**src/rtl/cpu_sequencer.sv**
```systemverilog
// cpu_sequencer: fetch/decode/execute controller for the 8-bit CPU.
// Sequences FETCH -> DECODE -> EXEC | MEM (-> WB) and raises the
// register-file, flag and data-memory strobes as Moore decodes of state+IR.
// Optional build macro: ILLEGAL_TRAP_EN (undefined encodings lock in TRAP
// with illegal=1). Without it undefined encodings behave as NOP.
module cpu_sequencer #(
   parameter logic [7:0] RESET_PC     = 8'h00,
   parameter int         MEM_WAIT_MAX = 15
) (
   input  logic       clk,
   input  logic       reset,
   input  logic [7:0] opcode1,
   input  logic [7:0] opcode2,
   output logic [7:0] rom_address,
   input  logic       carry_flag,
   input  logic       zero_flag,
   output logic [3:0] rf_raddr_a,
   output logic [3:0] rf_raddr_b,
   output logic [3:0] rf_waddr,
   output logic       rf_we,
   output logic [1:0] rf_wsel,
   output logic [7:0] imm,
   output logic       flags_we,
   output logic [7:0] mem_addr,
   output logic       mem_re,
   output logic       mem_we,
   input  logic       mem_ready,
   output logic       mem_abort,
   output logic       illegal
);

   localparam logic [2:0] S_FETCH  = 3'd0;
   localparam logic [2:0] S_DECODE = 3'd1;
   localparam logic [2:0] S_EXEC   = 3'd2;
   localparam logic [2:0] S_MEM    = 3'd3;
   localparam logic [2:0] S_WB     = 3'd4;
`ifdef ILLEGAL_TRAP_EN
   localparam logic [2:0] S_TRAP   = 3'd5;
`endif

   localparam logic [3:0] OP_NOP = 4'h0;
   localparam logic [3:0] OP_LDI = 4'h1;
   localparam logic [3:0] OP_LD  = 4'h2;
   localparam logic [3:0] OP_ST  = 4'h3;
   localparam logic [3:0] OP_JMP = 4'h4;
   localparam logic [3:0] OP_ADD = 4'h8;

   // Last MEM cycle index before the access is abandoned.
   localparam logic [7:0] WAIT_LAST = 8'(MEM_WAIT_MAX - 1);

   logic [2:0]  state;
   logic [7:0]  pc;
   logic [15:0] ir;
   logic [7:0]  wait_cnt;
   logic        abort_q;

   logic [3:0]  op, ra, b1, b0;
   logic [7:0]  pc_plus2;
   logic        jmp_taken;

   assign op       = ir[15:12];
   assign ra       = ir[11:8];
   assign b1       = ir[7:4];
   assign b0       = ir[3:0];
   assign pc_plus2 = pc + 8'd2;

   // Jump condition resolution from the registered ALU flags.
   always_comb begin
      jmp_taken = 1'b0;
      case (ra)
         4'b1000: jmp_taken = 1'b1;
         4'b1001: jmp_taken = carry_flag;
         4'b1101: jmp_taken = ~carry_flag;
         4'b0010: jmp_taken = zero_flag;
         4'b0110: jmp_taken = ~zero_flag;
         default: jmp_taken = 1'b0;
      endcase
   end

`ifdef ILLEGAL_TRAP_EN
   logic op_legal;
   // Recognised opcodes, with JMP only legal for its five condition codes.
   always_comb begin
      op_legal = 1'b0;
      case (op)
         OP_NOP, OP_LDI, OP_LD, OP_ST, OP_ADD: op_legal = 1'b1;
         OP_JMP: op_legal = (ra == 4'b1000) || (ra == 4'b1001) || (ra == 4'b1101) ||
                            (ra == 4'b0010) || (ra == 4'b0110);
         default: op_legal = 1'b0;
      endcase
   end
`endif

   // Sequencer state, PC, instruction register and MEM wait counter.
   always_ff @(posedge clk) begin
      if (!reset) begin
         state    <= S_FETCH;
         pc       <= RESET_PC;
         ir       <= 16'h0000;
         wait_cnt <= 8'd0;
         abort_q  <= 1'b0;
      end else begin
         abort_q <= 1'b0;
         case (state)
            S_FETCH: begin
               ir    <= {opcode1, opcode2};
               state <= S_DECODE;
            end
            S_DECODE: begin
               wait_cnt <= 8'd0;
               if (op == OP_LD || op == OP_ST) state <= S_MEM;
`ifdef ILLEGAL_TRAP_EN
               else if (!op_legal)             state <= S_TRAP;
`endif
               else                            state <= S_EXEC;
            end
            S_EXEC: begin
               pc    <= (op == OP_JMP && jmp_taken) ? ir[7:0] : pc_plus2;
               state <= S_FETCH;
            end
            S_MEM: begin
               if (mem_ready) begin
                  if (op == OP_LD) state <= S_WB;
                  else begin
                     pc    <= pc_plus2;
                     state <= S_FETCH;
                  end
               end else if (wait_cnt == WAIT_LAST) begin
                  // Give up on the access: skip the instruction, no RF write.
                  abort_q <= 1'b1;
                  pc      <= pc_plus2;
                  state   <= S_FETCH;
               end else begin
                  wait_cnt <= wait_cnt + 8'd1;
               end
            end
            S_WB: begin
               pc    <= pc_plus2;
               state <= S_FETCH;
            end
`ifdef ILLEGAL_TRAP_EN
            S_TRAP: state <= S_TRAP;
`endif
            default: state <= S_FETCH;
         endcase
      end
   end

   assign rom_address = pc;
   assign imm         = ir[7:0];
   assign mem_addr    = ir[7:0];
   assign rf_raddr_a  = ra;
   assign rf_raddr_b  = b1;
   assign rf_waddr    = (op == OP_ADD) ? b0 : ra;
   assign rf_wsel     = (op == OP_ADD) ? 2'd1 : (op == OP_LD) ? 2'd2 : 2'd0;
   assign rf_we       = (state == S_EXEC && (op == OP_LDI || op == OP_ADD)) || (state == S_WB);
   assign flags_we    = (state == S_EXEC) && (op == OP_ADD);
   assign mem_re      = (state == S_MEM) && (op == OP_LD);
   assign mem_we      = (state == S_MEM) && (op == OP_ST);
   assign mem_abort   = abort_q;
`ifdef ILLEGAL_TRAP_EN
   assign illegal     = (state == S_TRAP);
`else
   assign illegal     = 1'b0;
`endif

endmodule

```
**config.mk**
```make
export PLATFORM = asap7
export DESIGN_NAME = cpu_sequencer
export DESIGN_NICKNAME = d
export VERILOG_FILES = /design/src/rtl/cpu_sequencer.sv
export SDC_FILE = /design/constraint.sdc
export NUM_CORES = 1
export LEC_CHECK = 0
export ABC_AREA = 1
export ABC_CLOCK_PERIOD_IN_PS = 1060
export BUFFER_PORTS_ARGS = -buffer_cell BUFx2_ASAP7_75t_R
export CORE_MARGIN = 1.5
export CORE_UTILIZATION = 25
export CORNER = WC
export CTS_BUF_LIST = BUFx4_ASAP7_75t_R BUFx8_ASAP7_75t_R BUFx16f_ASAP7_75t_R
export CTS_CLUSTER_DIAMETER = 40
export DETAILED_ROUTE_END_ITERATION = 12
export PLACE_DENSITY_LB_ADDON = 0.2
export SETUP_SLACK_MARGIN = 2.0
export SLEW_MARGIN = 20
export SYNTH_ARGS = -nofsm -noshare
export SYNTH_HDL_FRONTEND = slang
export SYNTH_SLANG_ARGS = --single-unit
```
**constraint.sdc**
```tcl
# times in ps, capacitances in fF
create_clock -name clk -period 1060 [get_ports clk]
set_clock_uncertainty 15 [all_clocks]
set_input_delay 212 -clock clk [delete_from_list [all_inputs] [get_ports clk]]
set_output_delay 212 -clock clk [all_outputs]
set_load 1 [all_outputs]
```
; Word-level counts from Yosys, hierarchy flattened
; Cells that the tools add are included.
; Widths: inputs -> output; s select.
[op_classes]
n_eq_ne = 19
reduce_logical = 14
n_bitwise = 4
add_sub_neg = 2
n_mux = 18
[op_table]
columns = operator, n
row1 = $mux 8, 6
row2 = $pmux 8 s3, 1
row3 = $eq 4x4->1 const B, 4
row4 = $pmux 8 s2, 1
row5 = $eq 4x2->1 const B, 3
row6 = $mux 3, 3
row7 = $pmux 3 s3, 1
row8 = $add 8x1->8 const B, 1
row9 = $add 8x2->8 const B, 1
row10 = $eq 4x3->1 const B, 2
row11 = $eq 8x4->1 const B, 1
row12 = $eq 3x2->1 const B, 2
row13 = $ne 3x3->1 const B, 2
row14 = $reduce_and 3->1, 2
row15 = $logic_and 1x1->1, 5
row16 = $pmux 1 s5, 1
row17 = $eq 4x1->1 const B, 1
row18 = $mux 2, 2
row19 = $mux 4, 1
row20 = $ne 2x2->1 const B, 2
row21 = $not 1->1, 4
row22 = $eq 3x1->1 const B, 1
row23 = $eq 3x3->1 const B, 1
row24 = $logic_not 3->1, 1
row25 = 5 further kinds, 8
[totals]
in_bits = 21
elab_cells = 62
register_bits = 36

; Logic depth before layout (Yosys ltp)
; Gate-level depths: netlist of run 1.
[logic_depth]
depth_word = 5
depth_mapped = 11
mapped_depth_nobuf = 10

; Worst setup path after synthesis of run 1
; No wires, ideal clock.
[synth_timing]
kind = reg-to-output
startpoint = register state[0]
endpoint = output rf_we
arrival_time_ps = 287.9
slack_ps = 545.1
required_ps = 833.0
path_stages_with_launch = 7
cell_sequence = DFFHQNx1 > BUFx12f > INVx8 > BUFx2 > NOR2x1 > AND2x2 > OR3x1
[synth_via]
elab_chain_cells = 3
[synth_rtl]
columns = item, line
row1 = "start, declared", 51  ; logic [2:0] state;
row2 = "start signal, assigned", 97  ; state <= S_FETCH;
row3 = "start signal, assigned", 107  ; state <= S_DECODE;
row4 = "start signal, assigned", 111  ; if (op == OP_LD || op == OP_ST) state <= S_MEM;
row5 = $eq 3x2->1, 156  ; assign rf_we = (state == S_EXEC && (op == OP_LDI || op == OP_ADD)) || (state == S_WB);
row6 = $logic_and 1x1->1, 156
row7 = $logic_or 1x1->1 *, 156
row8 = "end, declared", 20  ; output logic rf_we,
; Every way passes the cells marked *; elsewhere a longest branch is shown, timed or not.

; Worst setup path in the final report of run 1
; Same ends and word-level chain as after synthesis.

==> impl_metrics.py, run 1 <==
metrics = {
    "status": {
        "status": "completed",
    },
    "clock_network": {
        "clock-sinks": 36,
        "tritoncts": "built",
        "root_buffer": "BUFx4",
        "cts_setup_buffers": 0,
        "cts-buffers-inserted": 5,
        "clk_latency_ps": 80,
        "clk_pin_slew_ps": 34,
        "cts.htree.levels": 2,
        "clk_path_buf_depth": 2,
        "cts_hold_buf": 0,
        "cts.repair.resized": 0,
    },
    "worst_setup_path": {
        "reg2reg_to": "rom_address[7]$_SDFFE_PN0P_",
        "path_class": "register to output port",
        "crit_path_end": "rf_we",
        "endpoint_kind": "output port",
        "start_kind": "register",
        "regToRegStartpoint": "state[0]$_SDFFE_PN0P_",
        "crit_start": "state[0]$_SDFFE_PN0P_",
        "rrSetupSlack_ps": 550,
        "crit_required_ps": 833,
        "arrival_ps": 407,
        "reg2reg_depth": 10,
        "path_max_fanout": 18,
    },
    "yosys": {
        "ys_seq_elements": 36,
        "yosysWarnings": 1,
        "yosysSeqAreaShare_pct": 29.3,
        "synth_top_area_share_pct": 29.3,
        "synth_cell_types": 34,
        "synth_top_area_cell": "DFFHQNx1",
        "synthTopCellsByArea": "DFFHQNx1, BUFx2, NAND2x1, AOI21x1, NOR2x1",
        "avgSynthCellArea_um2": 0.118,
        "synthArstFlopShare_pct": 0,
        "ys.flop_type": "DFFHQNx1",
        "synth_area_um2": 35.8,
        "synthCells": 303,
        "synth_fp_nets": 324,
    },
    "cells_and_area": {
        "n_antenna_cell": 0,
        "postLayoutCoreUtil_pct": 28.6,
        "nets": 341,
        "ff_latch_area_um2": 10.5,
        "layout_common_cells": "BUFx2, DFFHQNx1, INVx1, NAND2x1, NOR2x1",
        "drive_gt1_share_pct": 38.9,
        "mostFrequentLayoutCell": "BUFx2",
        "multi_input_area_um2": 18.8,
        "syn_to_final_growth_pct": 10.8,
        "fill_cells": 666,
    },
    "floorplanning": {
        "num_rows": 43,
        "dieArea_um2": 224,
        "fp.dieH_um": 15.0,
        "pin_count": 65,
        "core_um2": 139,
        "die_w_um": 15.0,
        "start_util_pct": 25.8,
    },
    "timing": {
        "hold_violations": 0,
        "maxSlewViolCount": 0,
        "worst_slew_pin_slew_ps": 203,
        "grt_setup_unrepaired": "false",
        "finalSetupTns_ps": 0,
        "timing.fmax_mhz": 1580,
        "setup_slack_ps": 426,
        "finalCriticalPeriod_ps": 634,
        "period_share_pct": 59.8,
        "slew_headroom_pct": 36.7,
        "setup_violations": 0,
    },
    "placement": {
        "pre_cts_ws_ps": 501,
        "gp_congestion": 0.491,
        "port-buffer-count": 63,
        "hpwl_um": 592,
    },
    "detailed_routing": {
        "vias": 2347,
        "viasPerCell": 5.77,
        "wire_per_inst_um": 1.82,
        "drt_first_pass_iters": 2,
        "drtIter0Drc": 21,
        "final_antenna_net_count": 0,
        "routed_wl_um": 741,
        "drc": 0,
    },
    "power_and_ir_drop": {
        "pwr_density_cell_mw_per_mm2": 2290,
        "power_uw": 90.7,
        "peakVddDrop_v": 0.000750,
        "leakage_nw": 479,
    },
    "grt": {
        "grt_overflow_total": 0,
        "grt_pass1_vias": 2335,
        "grt_max_degree": 22,
        "grt.total_usage_pct": 4.06,
        "grt_pass1_wl_um": 1170,
    },
    "job": {
        "max_cap_violations": 0,
    },
    "min_path": {
        "min_path_type": "register to register",
    },
}
-- where the power goes --
group | total [mW] | internal (mW) | switching (mW) | leakage (nW)
clock network | 0.0263 | 0.0154 | 0.0108 | 20.3
logic | 0.0263 | 0.0114 | 0.0145 | 362
registers | 0.0381 | 0.0352 | 0.00288 | 96.9
total | 0.0907 | 0.0620 | 0.0283 | 479
-- layout make-up --
cell class,count,area share [%]
multi-input combinational,172,47.4
sequential,36,26.5
timing repair buffer,63,11.6
tap,86,6.32
inverter,41,5.33
clock buffer,8,2.79
tie,1,0.110
-- Yosys cell counts (2+ instances only) --
| library cell | number |
|---|---|
| BUFx2 | 49 |
| DFFHQNx1 | 36 |
| INVx1 | 34 |
| NAND2x1 | 26 |
| NOR2x1 | 24 |
| AOI21x1 | 18 |
| OR3x1 | 18 |
| OA211x2 | 16 |
| OAI21x1 | 13 |
| NOR2x2 | 7 |
| OA21x2 | 7 |
| AND3x1 | 6 |
| AO21x1 | 6 |
| NOR3x1 | 6 |
| NAND2x2 | 5 |
| AND4x1 | 4 |
| AND2x2 | 3 |
| XOR2x2 | 3 |
| AND2x4 | 2 |
| BUFx12f | 2 |
| INVx2 | 2 |
| INVx4 | 2 |
| NAND3x1 | 2 |
| NAND3x2 | 2 |
-- critical path, stage by stage, from the launching register on --
cell      delay [ps]
DFFHQNx1         134
INVx8             44
NOR2x1            32
AND2x2            37
OR3x1             44
BUFx2             32
-- state kept, by name (all words and copies together), names as in the netlist --
register	count
state	3
rom_address	8
mem_abort	1
ir	16
wait_cnt	8
-- metal layers --
layer	GRT usage (%)	up-vias	wire length (um)
M4	1.69	52	42
M7	0	-	0
M6	0	0	0
M1	-	967	-
M3	7.66	101	337
M5	2.11	0	56
M2	8.48	1227	305
-- kinds of logic after synthesis --
| family | Yosys count | share of synthesized area (%) |
|---|---|---|
| xor gates and xnor gates | 4 | 1.79 |
| AOI/OAI and AO/OA | 61 | 19.3 |
| buffers and inverters | 94 | 18.1 |
| DFF | 36 | 29.3 |
| other | 1 | 0.122 |
| and+or+nand+nor | 107 | 31.4 |
-- stage by stage --
stage	instance area, um^2	instances	hold WS (ps)
floorplan	35.8	303	68.7
global placement	38.5	399	74.0
detailed placement	38.5	399	73.2
CTS	39.7	407	73.4
global route	39.7	407	74.8
finish	39.7	407	72.0
-- worst min path at each step --
stage	from	end	cells past startpoint
floorplan	wait_cnt[4]$_SDFFE_PN0P_	wait_cnt[4]$_SDFFE_PN0P_	1
global placement	wait_cnt[4]$_SDFFE_PN0P_	wait_cnt[4]$_SDFFE_PN0P_	1
detailed placement	wait_cnt[4]$_SDFFE_PN0P_	wait_cnt[4]$_SDFFE_PN0P_	1
CTS	wait_cnt[4]$_SDFFE_PN0P_	wait_cnt[4]$_SDFFE_PN0P_	1
global route	wait_cnt[4]$_SDFFE_PN0P_	wait_cnt[4]$_SDFFE_PN0P_	1
finish	wait_cnt[4]$_SDFFE_PN0P_	wait_cnt[4]$_SDFFE_PN0P_	1
(Power assumes the default switching activity.)
==> run 2: changes to the inputs <==
--- a/config.mk
+++ b/config.mk
@@ -6,7 +6,7 @@
 export NUM_CORES = 1
 export LEC_CHECK = 0
 export ABC_AREA = 1
-export ABC_CLOCK_PERIOD_IN_PS = 1060
+export ABC_CLOCK_PERIOD_IN_PS = 510
 export BUFFER_PORTS_ARGS = -buffer_cell BUFx2_ASAP7_75t_R
 export CORE_MARGIN = 1.5
 export CORE_UTILIZATION = 25
==> constraint.sdc (replaced) <==
# times in ps, capacitances in fF
create_clock -name clk -period 510 [get_ports clk]
set_clock_uncertainty 15 [all_clocks]
set_input_delay 102 -clock clk [delete_from_list [all_inputs] [get_ports clk]]
set_output_delay 102 -clock clk [all_outputs]
set_load 1 [all_outputs]
==> impl_metrics.py, run 2 (same netlist as run 1, synthesis figures left out) <==
metrics = {
    "status": {
        "status": "completed",
    },
    "detailed_routing": {
        "drtIter0Drc": 14,
        "vias": 2454,
        "wire_per_inst_um": 1.85,
        "final_antenna_net_count": 0,
        "drc": 0,
        "viasPerCell": 5.83,
        "drt_first_pass_iters": 3,
        "routed_wl_um": 780,
    },
    "cells_and_area": {
        "drive_gt1_share_pct": 42.1,
        "syn_to_final_growth_pct": 13.4,
        "largest_reg_flops": 16,
        "n_antenna_cell": 0,
        "layout_common_cells": "BUFx2, DFFHQNx1, INVx1, NAND2x1, NOR2x1",
        "fill_cells": 682,
        "multi_input_area_um2": 18.9,
        "postLayoutCoreUtil_pct": 29.3,
        "ff_latch_area_um2": 10.5,
        "mostFrequentLayoutCell": "BUFx2",
        "fin_area_um2": 40.6,
        "nets": 355,
        "regMostFlops": "ir",
    },
    "power_and_ir_drop": {
        "leakage_nw": 496,
        "peakVddDrop_v": 0.00106,
        "pwr_density_cell_mw_per_mm2": 4550,
    },
    "clock_network": {
        "cts_hold_buf": 0,
        "cts.htree.levels": 2,
        "tritoncts": "built",
        "cts-buffers-inserted": 5,
        "root_buffer": "BUFx4",
        "clk_pin_slew_ps": 35,
        "clock-sinks": 36,
        "clk_latency_ps": 81,
        "clk_path_buf_depth": 2,
    },
    "floorplanning": {
        "pin_count": 65,
        "num_rows": 43,
        "core_um2": 139,
        "fp.dieH_um": 15.0,
        "die_w_um": 15.0,
        "start_util_pct": 25.8,
        "dieArea_um2": 224,
    },
    "placement": {
        "hpwl_um": 603,
        "dpl-instance-area_um2": 38.9,
        "port-buffer-count": 63,
        "gp_congestion": 0.527,
    },
    "worst_setup_path": {
        "reg2reg_depth": 9,
        "regToRegStartpoint": "wait_cnt[1]$_SDFFE_PN0P_",
        "crit_required_ps": 393,
        "start_kind": "register",
        "rrSetupSlack_ps": 63,
        "path_class": "register to output port",
        "path_max_fanout": 6,
        "arrival_ps": 374,
        "reg2reg_to": "wait_cnt[5]$_SDFFE_PN0P_",
        "crit_start": "ir[13]$_SDFFE_PN0P_",
        "crit_path_end": "rf_waddr[3]",
        "endpoint_kind": "output port",
    },
    "grt": {
        "grt.total_usage_pct": 4.24,
        "grt_overflow_total": 0,
        "grt_max_degree": 22,
        "grt_pass1_vias": 2383,
        "grt_pass1_wl_um": 1210,
    },
    "job": {
        "max_cap_violations": 0,
    },
    "timing": {
        "worst_slew_pin_slew_ps": 193,
        "hold_slack_ps": 40.0,
        "grt_setup_unrepaired": "false",
        "maxSlewViolCount": 0,
        "finalSetupTns_ps": 0,
        "setup_violations": 0,
        "slew_headroom_pct": 39.8,
        "hold_violations": 0,
        "finalCriticalPeriod_ps": 491,
        "period_share_pct": 96.3,
        "timing.fmax_mhz": 2040,
    },
    "min_path": {
        "min_path_type": "input port to register",
    },
}
==> run 2: final cells by class <==
cell class | count | share of cell area (%)
Clock buffer | 7 | 2.12
Clock inverter | 1 | 0.180
Inverter | 41 | 5.24
Multi-Input combinational cell | 173 | 46.6
Sequential cell | 36 | 25.9
Tap cell | 86 | 6.18
Tie cell | 1 | 0.108
Timing Repair Buffer | 76 | 13.7
==> run 2: worst min path at each step <==
| stage | from | cells past startpoint | slack [ps] | end |
|---|---|---|---|---|
| 3_3_place_gp | wait_cnt[4]$_SDFFE_PN0P_ | 1 | 77 | wait_cnt[4]$_SDFFE_PN0P_ |
| 3_5_place_dp | wait_cnt[4]$_SDFFE_PN0P_ | 1 | 74 | wait_cnt[4]$_SDFFE_PN0P_ |
| 5_1_grt | mem_ready | 2 | 37 | state[2]$_SDFFE_PN0P_ |
| 4_1_cts | mem_ready | 2 | 38 | state[2]$_SDFFE_PN0P_ |
| 2_1_floorplan | wait_cnt[4]$_SDFFE_PN0P_ | 1 | 69 | wait_cnt[4]$_SDFFE_PN0P_ |
| 6_report | mem_ready | 2 | 40 | state[2]$_SDFFE_PN0P_ |
==> run 2: metal layers <==
layer	routed length, um	global-route usage (%)	vias to the layer above
M7	0	0	-
M6	0	0	0
M5	47	1.71	2
M4	45	1.57	51
M3	364	8.31	110
M2	323	9.10	1293
M1	-	-	998
==> run 2: metrics by stage <==
step                std cells  power, mW  setup slack (ps)
floorplan                 303      0.135              88.3
global placement          404      0.138              38.7
detailed placement        404      0.138              33.0
CTS                       417      0.187              6.45
global route              421      0.193              3.09
finish                    421      0.185              18.6
==> run 2: power by group <==
| group | switching [mW] | internal (mW) | leakage [nW] |
|---|---|---|---|
| logic | 0.0315 | 0.0256 | 382 |
| clock network | 0.0233 | 0.0248 | 15.9 |
| registers | 0.00598 | 0.0732 | 97.5 |
==> run 2: worst max-delay path: stages (launching register included) <==
cell	delay, ps
DFFHQNx1	112
AND4x2	83
BUFx2	40
AO21x1	29
BUFx2	28
==> run 2: timing repair <==
item                       in CTS  in global routing
setup endpoints to repair       6                  1
cloned                          1                  0
setup buffers                   4                  4
gates resized for setup         2                  1
==> run 3: changes to the inputs <==
--- a/config.mk
+++ b/config.mk
@@ -5,7 +5,6 @@
 export SDC_FILE = /design/constraint.sdc
 export NUM_CORES = 1
 export LEC_CHECK = 0
-export ABC_AREA = 1
 export ABC_CLOCK_PERIOD_IN_PS = 510
 export BUFFER_PORTS_ARGS = -buffer_cell BUFx2_ASAP7_75t_R
 export CORE_MARGIN = 1.5
==> impl_metrics.py, run 3 <==
metrics = {
    "clock_network": {
        "clk_pin_slew_ps": 31,
        "clk_latency_ps": 80,
        "tritoncts": "built",
        "cts_hold_buf": 0,
        "clk_path_buf_depth": 2,
        "cts.htree.levels": 2,
        "clock-sinks": 36,
        "cts-buffers-inserted": 5,
        "root_buffer": "BUFx4",
    },
    "yosys": {
        "synthAdderAreaFrac_pct": 0,
        "avgSynthCellArea_um2": 0.117,
        "synthCells": 266,
        "ys.flop_type": "DFFHQNx1",
        "synth_area_um2": 31.2,
        "yosysSeqAreaShare_pct": 33.7,
        "ys_top_cells_by_count": "BUFx2, DFFHQNx1, INVx1",
        "synth_top_area_cell": "DFFHQNx1",
        "yosysWarnings": 1,
        "synthArstFlopShare_pct": 0,
        "yosysMostFrequentCell": "BUFx2",
        "ys_seq_elements": 36,
        "synth_simple_gate_area_share_pct": 29.7,
        "synth_cell_types": 34,
        "synth_fp_nets": 287,
        "synthTopCellsByArea": "DFFHQNx1, BUFx2, OA211x2, NAND2x1, AND3x1",
        "synth_comb_area_leader": "simple AND/OR/NAND/NOR gates",
        "synth_xor_xnor_area_share_pct": 1.54,
        "synth_top_area_share_pct": 33.7,
        "synth_compound_area_share_pct": 17.6,
    },
    "worst_setup_path": {
        "crit_required_ps": 393,
        "path_class": "register to output port",
        "endpoint_kind": "output port",
        "start_kind": "register",
        "arrival_ps": 376,
        "path_max_fanout": 8,
        "rrSetupSlack_ps": 43,
    },
    "status": {
        "status": "completed",
    },
    "power_and_ir_drop": {
        "combPwrFrac_pct": 28.7,
        "p_clk_share_pct": 24.8,
        "switching_share_pct": 30.8,
        "p_seq_share_pct": 46.5,
        "peakVddDrop_v": 0.00130,
        "switchingPower_uw": 52.4,
        "pwr_density_cell_mw_per_mm2": 4760,
        "leakage_nw": 436,
        "internal_power_uw": 117,
    },
    "placement": {
        "gp_congestion": 0.527,
        "hpwl_um": 546,
        "dpl-instance-area_um2": 34.6,
        "port-buffer-count": 63,
    },
    "cells_and_area": {
        "fin_area_um2": 35.7,
        "mostFrequentLayoutCell": "BUFx2",
        "syn_to_final_growth_pct": 14.5,
        "nets": 314,
        "n_antenna_cell": 0,
        "drive_gt1_share_pct": 44.2,
        "layout_common_cells": "BUFx2, DFFHQNx1, INVx1, NAND2x1, OA211x2",
        "largest_reg_flops": 16,
        "regMostFlops": "ir",
    },
    "grt": {
        "grt_overflow_total": 0,
        "grt_pass1_vias": 2155,
        "grt_pass1_wl_um": 1090,
        "grt.total_usage_pct": 4.27,
        "grt_max_degree": 33,
    },
    "timing": {
        "finalCriticalPeriod_ps": 493,
        "hold_violations": 0,
        "worst_slew_pin_slew_ps": 155,
        "grt_setup_unrepaired": "false",
        "period_share_pct": 96.6,
        "finalSetupTns_ps": 0,
        "slew_headroom_pct": 51.7,
        "maxSlewViolCount": 0,
        "setup_violations": 0,
        "timing.fmax_mhz": 2030,
    },
    "floorplanning": {
        "die_w_um": 14.2,
        "num_rows": 40,
        "start_util_pct": 26.0,
        "fp.dieH_um": 14.2,
        "pin_count": 65,
        "dieArea_um2": 201,
        "core_um2": 120,
    },
    "detailed_routing": {
        "routed_wl_um": 696,
        "wl_m2_um": 289,
        "final_antenna_net_count": 0,
        "drtIter0Drc": 55,
        "m4_wirelength_um": 60,
        "drc": 0,
        "viasPerCell": 6.13,
        "wl_m3_um": 317,
        "wire_per_inst_um": 1.86,
        "drt_first_pass_iters": 2,
        "vias": 2294,
    },
    "job": {
        "max_cap_violations": 0,
    },
    "min_path": {
        "min_path_type": "input port to register",
    },
}
==> run 3: cell types whose count changed after synthesis, moves of 7 or more <==
cell / previous run / this run
AND3x1: 6 / 15
OAI21x1: 13 / 3
NOR2x1: 24 / 5
OR4x1: 1 / 8
AOI21x1: 18 / 1
==> run 3: what timing repair did <==
item	CTS	global route
resized for setup	0	2
setup buffers	2	2
endpoints found under the setup margin	5	5
endpoints found under the hold margin	0	0
==> run 3: final cells by class <==
| class | instances | area [um^2] |
|---|---|---|
| clock buffer | 6 | 0.685 |
| clock inverter | 2 | 0.117 |
| fill | 589 | 84.4 |
| inverter | 32 | 1.44 |
| multi-input combinational | 144 | 15.2 |
| sequential | 36 | 10.5 |
| tap | 80 | 2.33 |
| tie | 1 | 0.0437 |
| timing repair buffer | 73 | 5.37 |
==> run 3: power by group through the flow <==
stage | combinational (mW) | sequential (mW) | clock, mW
floorplan | 0.0417 | 0.0815 | 0
global placement | 0.0478 | 0.0821 | 0
detailed placement | 0.0480 | 0.0821 | 0
CTS | 0.0490 | 0.0792 | 0.0434
global route | 0.0521 | 0.0797 | 0.0451
finish | 0.0488 | 0.0791 | 0.0421
==> run 3: path summary, 6_finish.rpt <==
check	start	end	depth (start not counted)
setup / recovery	state[1]$_SDFFE_PN0P_	rf_we	5
hold / removal	mem_ready	state[2]$_SDFFE_PN0P_	2
setup reg to reg	state[1]$_SDFFE_PN0P_	rom_address[4]$_SDFFE_PN0P_	6
hold reg to reg	rom_address[1]$_SDFFE_PN0P_	rom_address[1]$_SDFFE_PN0P_	1
==> run 3: stage by stage <==
step	power [mW]	setup slack (ps)	instances	utilization (%)	hold WS, ps
2_1_floorplan	0.123	72.7	266	-	83.6
3_3_place_gp	0.130	34.1	362	28.8	89.7
3_5_place_dp	0.130	27.9	362	28.8	89.9
4_1_cts	0.172	3.99	372	29.6	48.0
5_1_grt	0.177	1.42	374	29.7	47.0
6_report	0.170	17.3	374	29.7	50.5
==> run 3: worst max-delay path: stages (launching register included) <==
cell and delay (ps):
DFFHQNx1 102, INVx2 37, OA211x2 65, AO21x1 35, AND2x2 30, BUFx2 29
==> run 3: metal layers <==
layer  part of all wire (%)  track usage [%]
M2                       42             9.57
M3                       46             7.90
M4                      8.6             2.08
M5                      4.2             1.39
M6                        0                0
M7                        0                0
==> run 3: kinds of logic after synthesis <==
group,Yosys count
XOR/XNOR,3
flip-flops,36
buffers and inverters,85
AO/OA/AOI/OAI,46
AND/OR/NAND/NOR,95
other,1
